**src/rtl/uart_periph_if.sv**
```systemverilog
// CPU-side register bus of the UART peripheral: read/write strobes, byte
// address, write data and combinational read data.
interface uart_periph_if;
  logic        rd;
  logic        wr;
  logic [31:0] addr;
  logic [31:0] wdata;
  logic [31:0] rdata;

  modport master (output rd, wr, addr, wdata, input rdata);
  modport slave  (input rd, wr, addr, wdata, output rdata);
endinterface

```
**src/rtl/uart_periph.sv**
```systemverilog
// Memory-mapped 8N1 UART: TXD/RXD/CON word registers, a transmit FSM and a
// receive FSM with start-bit glitch rejection, sharing one bit-period setting.
module uart_periph #(
  parameter int CLKS_PER_BIT = 5208
) (
  input  logic         clk,
  input  logic         reset,
  uart_periph_if.slave bus,
  input  logic         rx,
  output logic         tx
);

  typedef enum logic [1:0] {S_IDLE, S_START, S_DATA, S_STOP} state_t;

  localparam logic [29:0] A_TXD = 30'h1000_0006;  // 0x40000018
  localparam logic [29:0] A_RXD = 30'h1000_0007;  // 0x4000001C
  localparam logic [29:0] A_CON = 30'h1000_0008;  // 0x40000020
  localparam logic [15:0] LAST  = 16'(CLKS_PER_BIT - 1);
  localparam logic [15:0] HALF  = 16'(CLKS_PER_BIT / 2 - 1);

  logic [7:0]  txd, rxd;
  logic        tx_en, rx_en, tx_done, rx_ready, tx_pending;
  state_t      tx_state, rx_state;
  logic [15:0] tx_cnt, rx_cnt;
  logic [7:0]  tx_shift, rx_shift;
  logic [2:0]  tx_bit, rx_bit;
  logic        rx_meta, rx_sync, rx_prev;

  logic sel_txd, sel_rxd, sel_con, wr_txd, wr_con;
  logic tx_load, tx_end, rx_ok;
  logic unused_bits;

  assign sel_txd = (bus.addr[31:2] == A_TXD);
  assign sel_rxd = (bus.addr[31:2] == A_RXD);
  assign sel_con = (bus.addr[31:2] == A_CON);
  assign wr_txd  = bus.wr && sel_txd;
  assign wr_con  = bus.wr && sel_con;

  assign tx_load = (tx_state == S_IDLE) && tx_en && tx_pending;
  assign tx_end  = (tx_state == S_STOP) && (tx_cnt == LAST);
  assign rx_ok   = (rx_state == S_STOP) && (rx_cnt == LAST) && rx_sync && rx_en;

  assign unused_bits = ^{bus.wdata[31:8], bus.addr[1:0]};

  // NOTE: every signal assigned in always_comb gets a default first, so no path leaves it unassigned and no latch is inferred.
  always_comb begin
    bus.rdata = 32'h0;
    if (bus.rd) begin
      if (sel_txd)      bus.rdata = {24'h0, txd};
      else if (sel_rxd) bus.rdata = {24'h0, rxd};
      else if (sel_con) bus.rdata = {28'h0, rx_ready, tx_done, rx_en, tx_en};
    end
  end

  // Register file. Hardware sets come after the CON write so they win on a shared edge.
  // NOTE: sequential state uses non-blocking assignments only; later assignments in the block take priority.
  always_ff @(posedge clk or posedge reset) begin
    if (reset) begin
      txd        <= 8'h0;
      rxd        <= 8'h0;
      tx_en      <= 1'b0;
      rx_en      <= 1'b0;
      tx_done    <= 1'b0;
      rx_ready   <= 1'b0;
      tx_pending <= 1'b0;
    end else begin
      if (wr_txd) begin
        txd        <= bus.wdata[7:0];
        tx_pending <= 1'b1;
      end else if (tx_load) begin
        tx_pending <= 1'b0;
      end
      if (wr_con) begin
        tx_en    <= bus.wdata[0];
        rx_en    <= bus.wdata[1];
        tx_done  <= tx_done & bus.wdata[2];
        rx_ready <= rx_ready & bus.wdata[3];
      end
      if (tx_end) tx_done <= 1'b1;
      if (rx_ok) begin
        rxd      <= rx_shift;
        rx_ready <= 1'b1;
      end
    end
  end

  // Transmit FSM; tx is registered so it never glitches and resets high asynchronously.
  always_ff @(posedge clk or posedge reset) begin
    if (reset) begin
      tx_state <= S_IDLE;
      tx_cnt   <= 16'h0;
      tx_shift <= 8'h0;
      tx_bit   <= 3'd0;
      tx       <= 1'b1;
    end else begin
      case (tx_state)
        S_IDLE: begin
          tx <= 1'b1;
          if (tx_load) begin
            tx_shift <= txd;
            tx_cnt   <= 16'h0;
            tx       <= 1'b0;
            tx_state <= S_START;
          end
        end
        S_START: begin
          if (tx_cnt == LAST) begin
            tx_cnt   <= 16'h0;
            tx_bit   <= 3'd0;
            tx       <= tx_shift[0];
            tx_state <= S_DATA;
          end else begin
            tx_cnt <= tx_cnt + 16'd1;
          end
        end
        S_DATA: begin
          if (tx_cnt == LAST) begin
            tx_cnt <= 16'h0;
            if (tx_bit == 3'd7) begin
              tx       <= 1'b1;
              tx_state <= S_STOP;
            end else begin
              tx_bit   <= tx_bit + 3'd1;
              tx_shift <= {1'b0, tx_shift[7:1]};
              tx       <= tx_shift[1];
            end
          end else begin
            tx_cnt <= tx_cnt + 16'd1;
          end
        end
        S_STOP: begin
          if (tx_cnt == LAST) begin
            tx_cnt   <= 16'h0;
            tx_state <= S_IDLE;
          end else begin
            tx_cnt <= tx_cnt + 16'd1;
          end
        end
        default: tx_state <= S_IDLE;
      endcase
    end
  end

  // Two-flop synchronizer plus one delayed copy for falling-edge detection.
  always_ff @(posedge clk or posedge reset) begin
    if (reset) begin
      rx_meta <= 1'b1;
      rx_sync <= 1'b1;
      rx_prev <= 1'b1;
    end else begin
      rx_meta <= rx;
      rx_sync <= rx_meta;
      rx_prev <= rx_sync;
    end
  end

  // Receive FSM: samples mid-bit; re-arms only on a fresh falling edge.
  always_ff @(posedge clk or posedge reset) begin
    if (reset) begin
      rx_state <= S_IDLE;
      rx_cnt   <= 16'h0;
      rx_shift <= 8'h0;
      rx_bit   <= 3'd0;
    end else begin
      case (rx_state)
        S_IDLE: begin
          if (rx_prev && !rx_sync) begin
            rx_cnt   <= 16'h0;
            rx_state <= S_START;
          end
        end
        S_START: begin
          if (rx_cnt == HALF) begin
            rx_cnt   <= 16'h0;
            rx_bit   <= 3'd0;
            rx_state <= rx_sync ? S_IDLE : S_DATA;
          end else begin
            rx_cnt <= rx_cnt + 16'd1;
          end
        end
        S_DATA: begin
          if (rx_cnt == LAST) begin
            rx_cnt   <= 16'h0;
            rx_shift <= {rx_sync, rx_shift[7:1]};
            if (rx_bit == 3'd7) rx_state <= S_STOP;
            else                rx_bit   <= rx_bit + 3'd1;
          end else begin
            rx_cnt <= rx_cnt + 16'd1;
          end
        end
        S_STOP: begin
          if (rx_cnt == LAST) begin
            rx_cnt   <= 16'h0;
            rx_state <= S_IDLE;
          end else begin
            rx_cnt <= rx_cnt + 16'd1;
          end
        end
        default: rx_state <= S_IDLE;
      endcase
    end
  end

endmodule

```
**src/flat_wrapper.sv**
```systemverilog
// flat-port wrapper written by rule: the top's interface ports become plain ports
module uart_periph_flat 
#(
  parameter int CLKS_PER_BIT = 5208
)
  (clk, reset, rx, tx, bus_rd, bus_wr, bus_addr, bus_wdata, bus_rdata);
  uart_periph_if bus_i ();
  input  logic clk;
  input  logic reset;
  input  logic rx;
  output logic tx;
  input wire logic [$bits(bus_i.rd)-1:0] bus_rd;
  input wire logic [$bits(bus_i.wr)-1:0] bus_wr;
  input wire logic [$bits(bus_i.addr)-1:0] bus_addr;
  input wire logic [$bits(bus_i.wdata)-1:0] bus_wdata;
  output wire logic [$bits(bus_i.rdata)-1:0] bus_rdata;
  assign bus_i.rd = bus_rd;
  assign bus_i.wr = bus_wr;
  assign bus_i.addr = bus_addr;
  assign bus_i.wdata = bus_wdata;
  assign bus_rdata = bus_i.rdata;
  uart_periph #(.CLKS_PER_BIT(CLKS_PER_BIT)) u_core (.clk(clk), .reset(reset), .bus(bus_i), .rx(rx), .tx(tx));
endmodule
```
**config.mk**
```make
export PLATFORM = asap7
export DESIGN_NAME = uart_periph_flat
export DESIGN_NICKNAME = d
export VERILOG_FILES = /design/src/rtl/uart_periph_if.sv /design/src/rtl/uart_periph.sv /design/src/flat_wrapper.sv
export SDC_FILE = /design/constraint.sdc
export NUM_CORES = 1
export LEC_CHECK = 0
export BUFFER_PORTS_ARGS = -buffer_cell BUFx2_ASAP7_75t_R
export CAP_MARGIN = 10
export CORE_MARGIN = 1
export CORE_UTILIZATION = 55
export CORNER = WC
export DETAILED_ROUTE_END_ITERATION = 6
export PLACE_DENSITY_LB_ADDON = 0.08
export SYNTH_ARGS = -nofsm -noshare
export SYNTH_HDL_FRONTEND = slang
export SYNTH_SLANG_ARGS = --single-unit
```
**constraint.sdc**
```tcl
# times in ps, capacitances in fF
create_clock -name clk -period 810 [get_ports clk]
set_clock_uncertainty 20 [all_clocks]
set_input_delay 81 -clock clk [delete_from_list [all_inputs] [get_ports clk]]
set_output_delay 81 -clock clk [all_outputs]
set_load 0.5 [all_outputs]
```
After elaboration in Yosys (flattened, before gate mapping)
Cells that the tools add are included.
- add/subtract/negate cells: 4
- eq/ne operators: 26
- multiplexer cells: 47
- bitwise gates (word level): 2
- reductions and logical operators: 28
- operator list (operator ; number):
    32-bit 2-to-1 mux ; 3
    30-bit by 29-bit equality test with 1-bit output (second input constant) ; 3
    16-bit 2-to-1 mux ; 5
    16-bit one-hot mux with 3 select lines ; 1
    16-bit by 1-bit adder with 16-bit output (second input constant) ; 2
    16-bit by 13-bit equality test with 1-bit output (second input constant) ; 2
    16-bit one-hot mux with 2 select lines ; 1
    8-bit 2-to-1 mux ; 3
    2-bit 2-to-1 mux ; 11
    3-bit 2-to-1 mux ; 6
    16-bit by 12-bit equality test with 1-bit output (second input constant) ; 1
    2-bit by 1-bit inequality test with 1-bit output (second input constant) ; 8
    2-bit one-hot mux with 4 select lines ; 2
    8-bit one-hot mux with 2 select lines ; 1
    3-bit one-hot mux with 2 select lines ; 2
    4-bit AND reduction ; 3
    2-bit nonzero test ; 6
    1-bit 2-to-1 mux ; 10
    5-bit AND reduction ; 2
    1-bit logical AND ; 9
    2-bit equality test (second input constant) ; 4
    2-bit inequality test (second input constant) ; 4
    3-bit by 1-bit adder with 3-bit output (second input constant) ; 2
    3-bit equality test (second input constant) ; 2
    11 further kinds ; 14
- register bits after elaboration: 83
- output and inout bits: 33

Logic depth before layout (Yosys ltp)
- depth in word-level cells: 5
- gate-level depth with buffers: 9
- depth with buffers taken out: 5

Worst setup path after synthesis
No wires, ideal clock.
- path kind: reg2reg
- start point: reg u_core.tx_cnt[0]
- end point: reg u_core.tx_cnt[15]
- library setup time: 39.2 ps
- data arrival time: 438.2 ps
- data required time: 750.8 ps
- path slack: 312.6 ps
- stages on the path, launching flop included: 8
- path buffers: 2
- clock period less this slack: 497.4 ps
- cell sequence: DFFASRHQNx1 > BUFx6f > OR5x1 > BUFx6f > OR3x2 > OR2x2 > OR5x1 > OAI21x1
- word-level cells in the longest chain between the ends: 3
- elaborated cells on any way between the ends: 4
- RTL lines (item ; RTL line ; RTL):
    from (decl) ; uart_periph.sv:24 ; logic [15:0] tx_cnt, rx_cnt;
    from (signal assigned) ; uart_periph.sv:113 ; tx_cnt <= tx_cnt + 16'd1;
    from (signal assigned) ; uart_periph.sv:128 ; tx_cnt <= tx_cnt + 16'd1;
    from (signal assigned) ; uart_periph.sv:136 ; tx_cnt <= tx_cnt + 16'd1;
    16-bit by 1-bit adder with 16-bit output or 16-bit by 13-bit equality test with 1-bit output (tied branches) ; n/a ;
    16-bit 2-to-1 mux * ; uart_periph.sv:107, uart_periph.sv:117, uart_periph.sv:132 ;
    16-bit one-hot mux with 2 select lines * ; uart_periph.sv:96 ; case (tx_state)
Every way passes the cells marked *; elsewhere a longest branch is shown, timed or not.
A chain may end at the register's enable or synchronous reset.

Final worst setup path
- start point: reg u_core.tx_cnt[0]
- end point: reg u_core.tx_shift[3]
- word-level cells in the longest chain between the ends: 3
- RTL lines (item ; RTL line ; RTL):
    16-bit by 13-bit equality test with 1-bit output ; uart_periph.sv:117 ; if (tx_cnt == LAST) begin
    2-bit by 1-bit inequality test with 1-bit output (no line) ; n/a ;
    4-bit AND reduction (no line) ; n/a ;
    to (signal assigned) ; uart_periph.sv:100 ; tx_shift <= txd;
    to (signal assigned) ; uart_periph.sv:124 ; tx_shift <= {1'b0, tx_shift[7:1]};
    to (decl) ; uart_periph.sv:25 ; logic [7:0] tx_shift, rx_shift;
Every way passes these cells.

==> impl_summary.md <==
Status
The run finished with clean final reports.

Power
For this design the ratio of total power to cell area is ~2100 nW/um^2. The worst-case IR drop observed on VDD is 750 uV. Of the total power, the clock network draws 0.356. The switching power is around 55 uW.

The net switching fraction of the power is 0.316. The power share of the combinational group is 0.186. The fraction of power consumed by sequential logic is 0.458. The cell-internal power is 119 uW. For this design the static power due to leakage is ~870 nW.

Clock network
TritonCTS built the clock tree. The total number of H-tree levels is 3. The CTS root buffer is BUFx4. The clock reaches the later pin of the worst-skew pair after ~94 ps. TritonCTS created 9 clock buffers. The number of cells upsized or downsized after cts is 0. Buffers added to address setup during post-CTS repair amount to 0. The number of clock sinks seen by CTS is 83. After clock tree synthesis, the clock-pin slew on the worst setup and hold paths is about 39 ps.

The number of buffers on the longest clock path is 2.

Yosys
The gate count of the mapped netlist is about 520. After synthesis, the mean cell area works out to approximately 0.14 sq um. The flip-flop cell with the highest count after synthesis is DFFASRHQNx1. Counting distinct cell types in the post-synthesis netlist gives 37. For this run, asynchronously set or reset flops after synthesis account for 1.00. After synthesis, the cell types taking the most area are DFFASRHQNx1 43%, AOI21x1 6.6%, BUFx2 4.8%.

Of the post-synthesis cell area, the dominant cell type holds 0.425. The dominant cell type by area after synthesis is DFFASRHQNx1. The total number of yosys warnings is 1. In this run, synthesis produced a sequential element count of 83. The share of the Yosys chip area taken by registers is 0.425.

After synthesis the cells add up to between 70 and 80 sq um.

Floorplan
The number of placement rows is 42. The region available for standard cell placement spans 131 sq um. The die covers 185 sq um. The die width is roughly 14 microns. The effective utilization at floorplan is 0.565. The height of the chip is between 10 and 15 microns.

roughly 100 I/O pins were placed.

Critical path
The data arrival time of the worst path is roughly 640 ps. The maximum fanout encountered on the critical timing path is 13. The reg-to-reg setup timing slack is between 200 and 250 ps. The worst setup path is of the reg -> reg kind. STA puts the critical path data required time at between 800 and 900 ps. The startpoint kind of the worst setup timing path is a flop.

The capturing element type of the critical path is a flop.

Routing
The pre-antenna-repair detailed-routing pass consisted of 3 iterations. The detailed router put a total of approximately 490 microns of wire on M2. The via total after detailed routing is 5314.

After detailed routing, the number of remaining DRC violations is 0. After detailed routing, the average wire length per cell comes to roughly 1.9 microns. The routed design uses 101 microns of M4 wire. In the detailed route, the total length drawn on M3 is between 700 and 800 microns. The routed design has roughly 1400 microns of wire.

The first routing iteration left between 100 and 150 violations. The number of antenna-violating nets in the routed design is 0. After detailed routing, the number of vias per cell comes to a little over 7.

Layout
For this run, the post-layout net count is a little over 700. From synthesis to final layout, the design area changed by 12.6%. The library cells used most frequently in the layout, excluding fill and tap cells, are 83 x DFFASRHQNx1, 83 x TIEHIx1, 63 x BUFx2, 42 x AOI21x1, 39 x INVx1. The ratio of cells with drive above 1 in the final layout is 0.272. The final core area utilization is 0.635. The number of antenna cells inserted is 0. Counting the fill cells in the layout gives ~700.

Placement
In this run the tool buffered the top-level ports with 51 buffer cells. Routability-driven placement finished with a final weighted congestion of roughly 0.55. The wire-length estimate of the detail-placed layout is between 1000 and 1500 microns.

Worst hold path
The worst hold path belongs to the class in -> reg.

STA
Timing would allow up to ~1800 MHz. The period utilization is 0.704. The worst hold slack across all endpoints is between 15 and 20 ps. The final-report hold violation count was 0.

Setup repair after global routing left no endpoint under its margin. The max-slew violation total from the final report is 0. The slew at the pin closest to its max-slew limit is 200 ps. Measured against its own limit, the worst slew margin works out to 0.374. The minimum clock period is 571 ps. Summed over all failing endpoints, the final setup total negative slack is 0 ps. Setup violations remaining at the end of the flow were counted as 0.

Global routing
Entering global routing, the biggest net connects 50 pins. The via count of the first global-routing pass is roughly 4800. The aggregate global routing overflow is 0. The total global-route track usage is 0.0952. The wire length of the first global-routing pass is approximately 2300 microns.

Run
Across the run, the number of max-cap violations was 0.
[stage by stage]
stage / area, sq um / std cells / setup slack [ps] / power, mW
floorplan: 78.6 / 623 / 194 / 0.110
global placement: 80.6 / 704 / 249 / 0.113
detailed placement: 80.6 / 704 / 244 / 0.113
CTS: 83.3 / 731 / 243 / 0.176
global route: 83.3 / 731 / 222 / 0.181
finish: 83.3 / 731 / 239 / 0.175
[metal layers]
layer / vias up / share of wire / global-route usage
M4: 82 / 0.073 / 0.0215
M2: 2946 / 0.35 / 0.212
M1: 1975 / - / -
M7: - / 0 / 0
M6: 0 / 0 / 0
M5: 0 / 0.052 / 0.0345
M3: 311 / 0.52 / 0.198
[final timing paths]
check	depth (start not counted)	start	endpoint
setup reg to reg	6	u_core.tx_cnt[0]	u_core.tx_shift[3]
max in group asynchronous	4	reset	u_core.tx
min in group asynchronous	3	reset	u_core.rx_cnt[2]
hold reg to reg	1	u_core.rx_meta	u_core.rx_sync
hold / removal	3	rx	u_core.rx_meta
setup / recovery	6	u_core.tx_cnt[0]	u_core.tx_shift[3]
[registers in the layout, indices dropped and copies added, names as in the netlist, 2 cells and up]
register,flops
u_core.rx_bit,3
u_core.tx_cnt,16
u_core.rxd,8
u_core.rx_state,2
u_core.tx_bit,3
u_core.tx_state,2
u_core.rx_cnt,16
u_core.tx_shift,8
u_core.txd,8
u_core.rx_shift,8
[power by group through the flow]
stage                     logic (mW)  clock network [mW]  registers (mW)
final                         0.0324              0.0622          0.0801
after detailed placement      0.0313                   0          0.0821
after floorplan               0.0301                   0          0.0802
after CTS                     0.0323              0.0633          0.0800
after global placement        0.0309                   0          0.0819
after global routing          0.0345              0.0662          0.0805
[cell usage after synthesis, types with 3 or more instances]
library cell and n:
AND3x1 22, NAND3x1 3, AND5x1 6, OA21x2 22
NAND2x1 17, BUFx6f 3, OR4x1 20, BUFx3 4
NOR2x1 16, AOI211x1 6, INVx1 40, OA31x2 4
BUFx2 49, DFFASRHQNx1 83, NOR3x1 8, AND2x2 23
AOI21x1 42, OA22x2 4, OR4x2 3, OR5x1 14
OAI21x1 22, AO21x1 29, OA211x2 14, OR3x1 22
AND4x1 10, OR2x2 17
[repair_timing]
item	CTS	global route
endpoints found under the setup margin	0	0
endpoints found under the hold margin	22	0
hold buffers	11	0
[area by class of cell]
| class | instances | area, sq um | area share |
|---|---|---|---|
| clock buffer | 13 | 1.65 | 0.0198 |
| clock inverter | 3 | 0.219 | 0.00263 |
| inverter | 40 | 1.78 | 0.0214 |
| multi-input combinational | 337 | 36.3 | 0.436 |
| sequential | 83 | 31.5 | 0.378 |
| tap | 84 | 2.45 | 0.0294 |
| tie | 107 | 4.68 | 0.0562 |
| timing repair buffer | 64 | 4.71 | 0.0566 |
[kinds of logic (layout without fill, tap and decap cells)]
| group | Yosys count | count (layout) | share of synthesized area |
|---|---|---|---|
| other | 2 | 107 | 0.00118 |
| buffers and inverters | 96 | 120 | 0.0826 |
| XOR/XNOR | 4 | 4 | 0.00867 |
| flip-flops | 83 | 83 | 0.425 |
| AO/OA/AOI/OAI | 148 | 148 | 0.231 |
| AND/OR/NAND/NOR | 185 | 185 | 0.251 |
[critical path, stage by stage, from the launching register on]
cell         delay (ps)
DFFASRHQNx1         140
NOR3x1               44
AND5x1               71
AND5x1              137
BUFx2                81
OA211x2              51
AOI21x1              15
No activity file was read; power rests on OpenSTA's default activity.
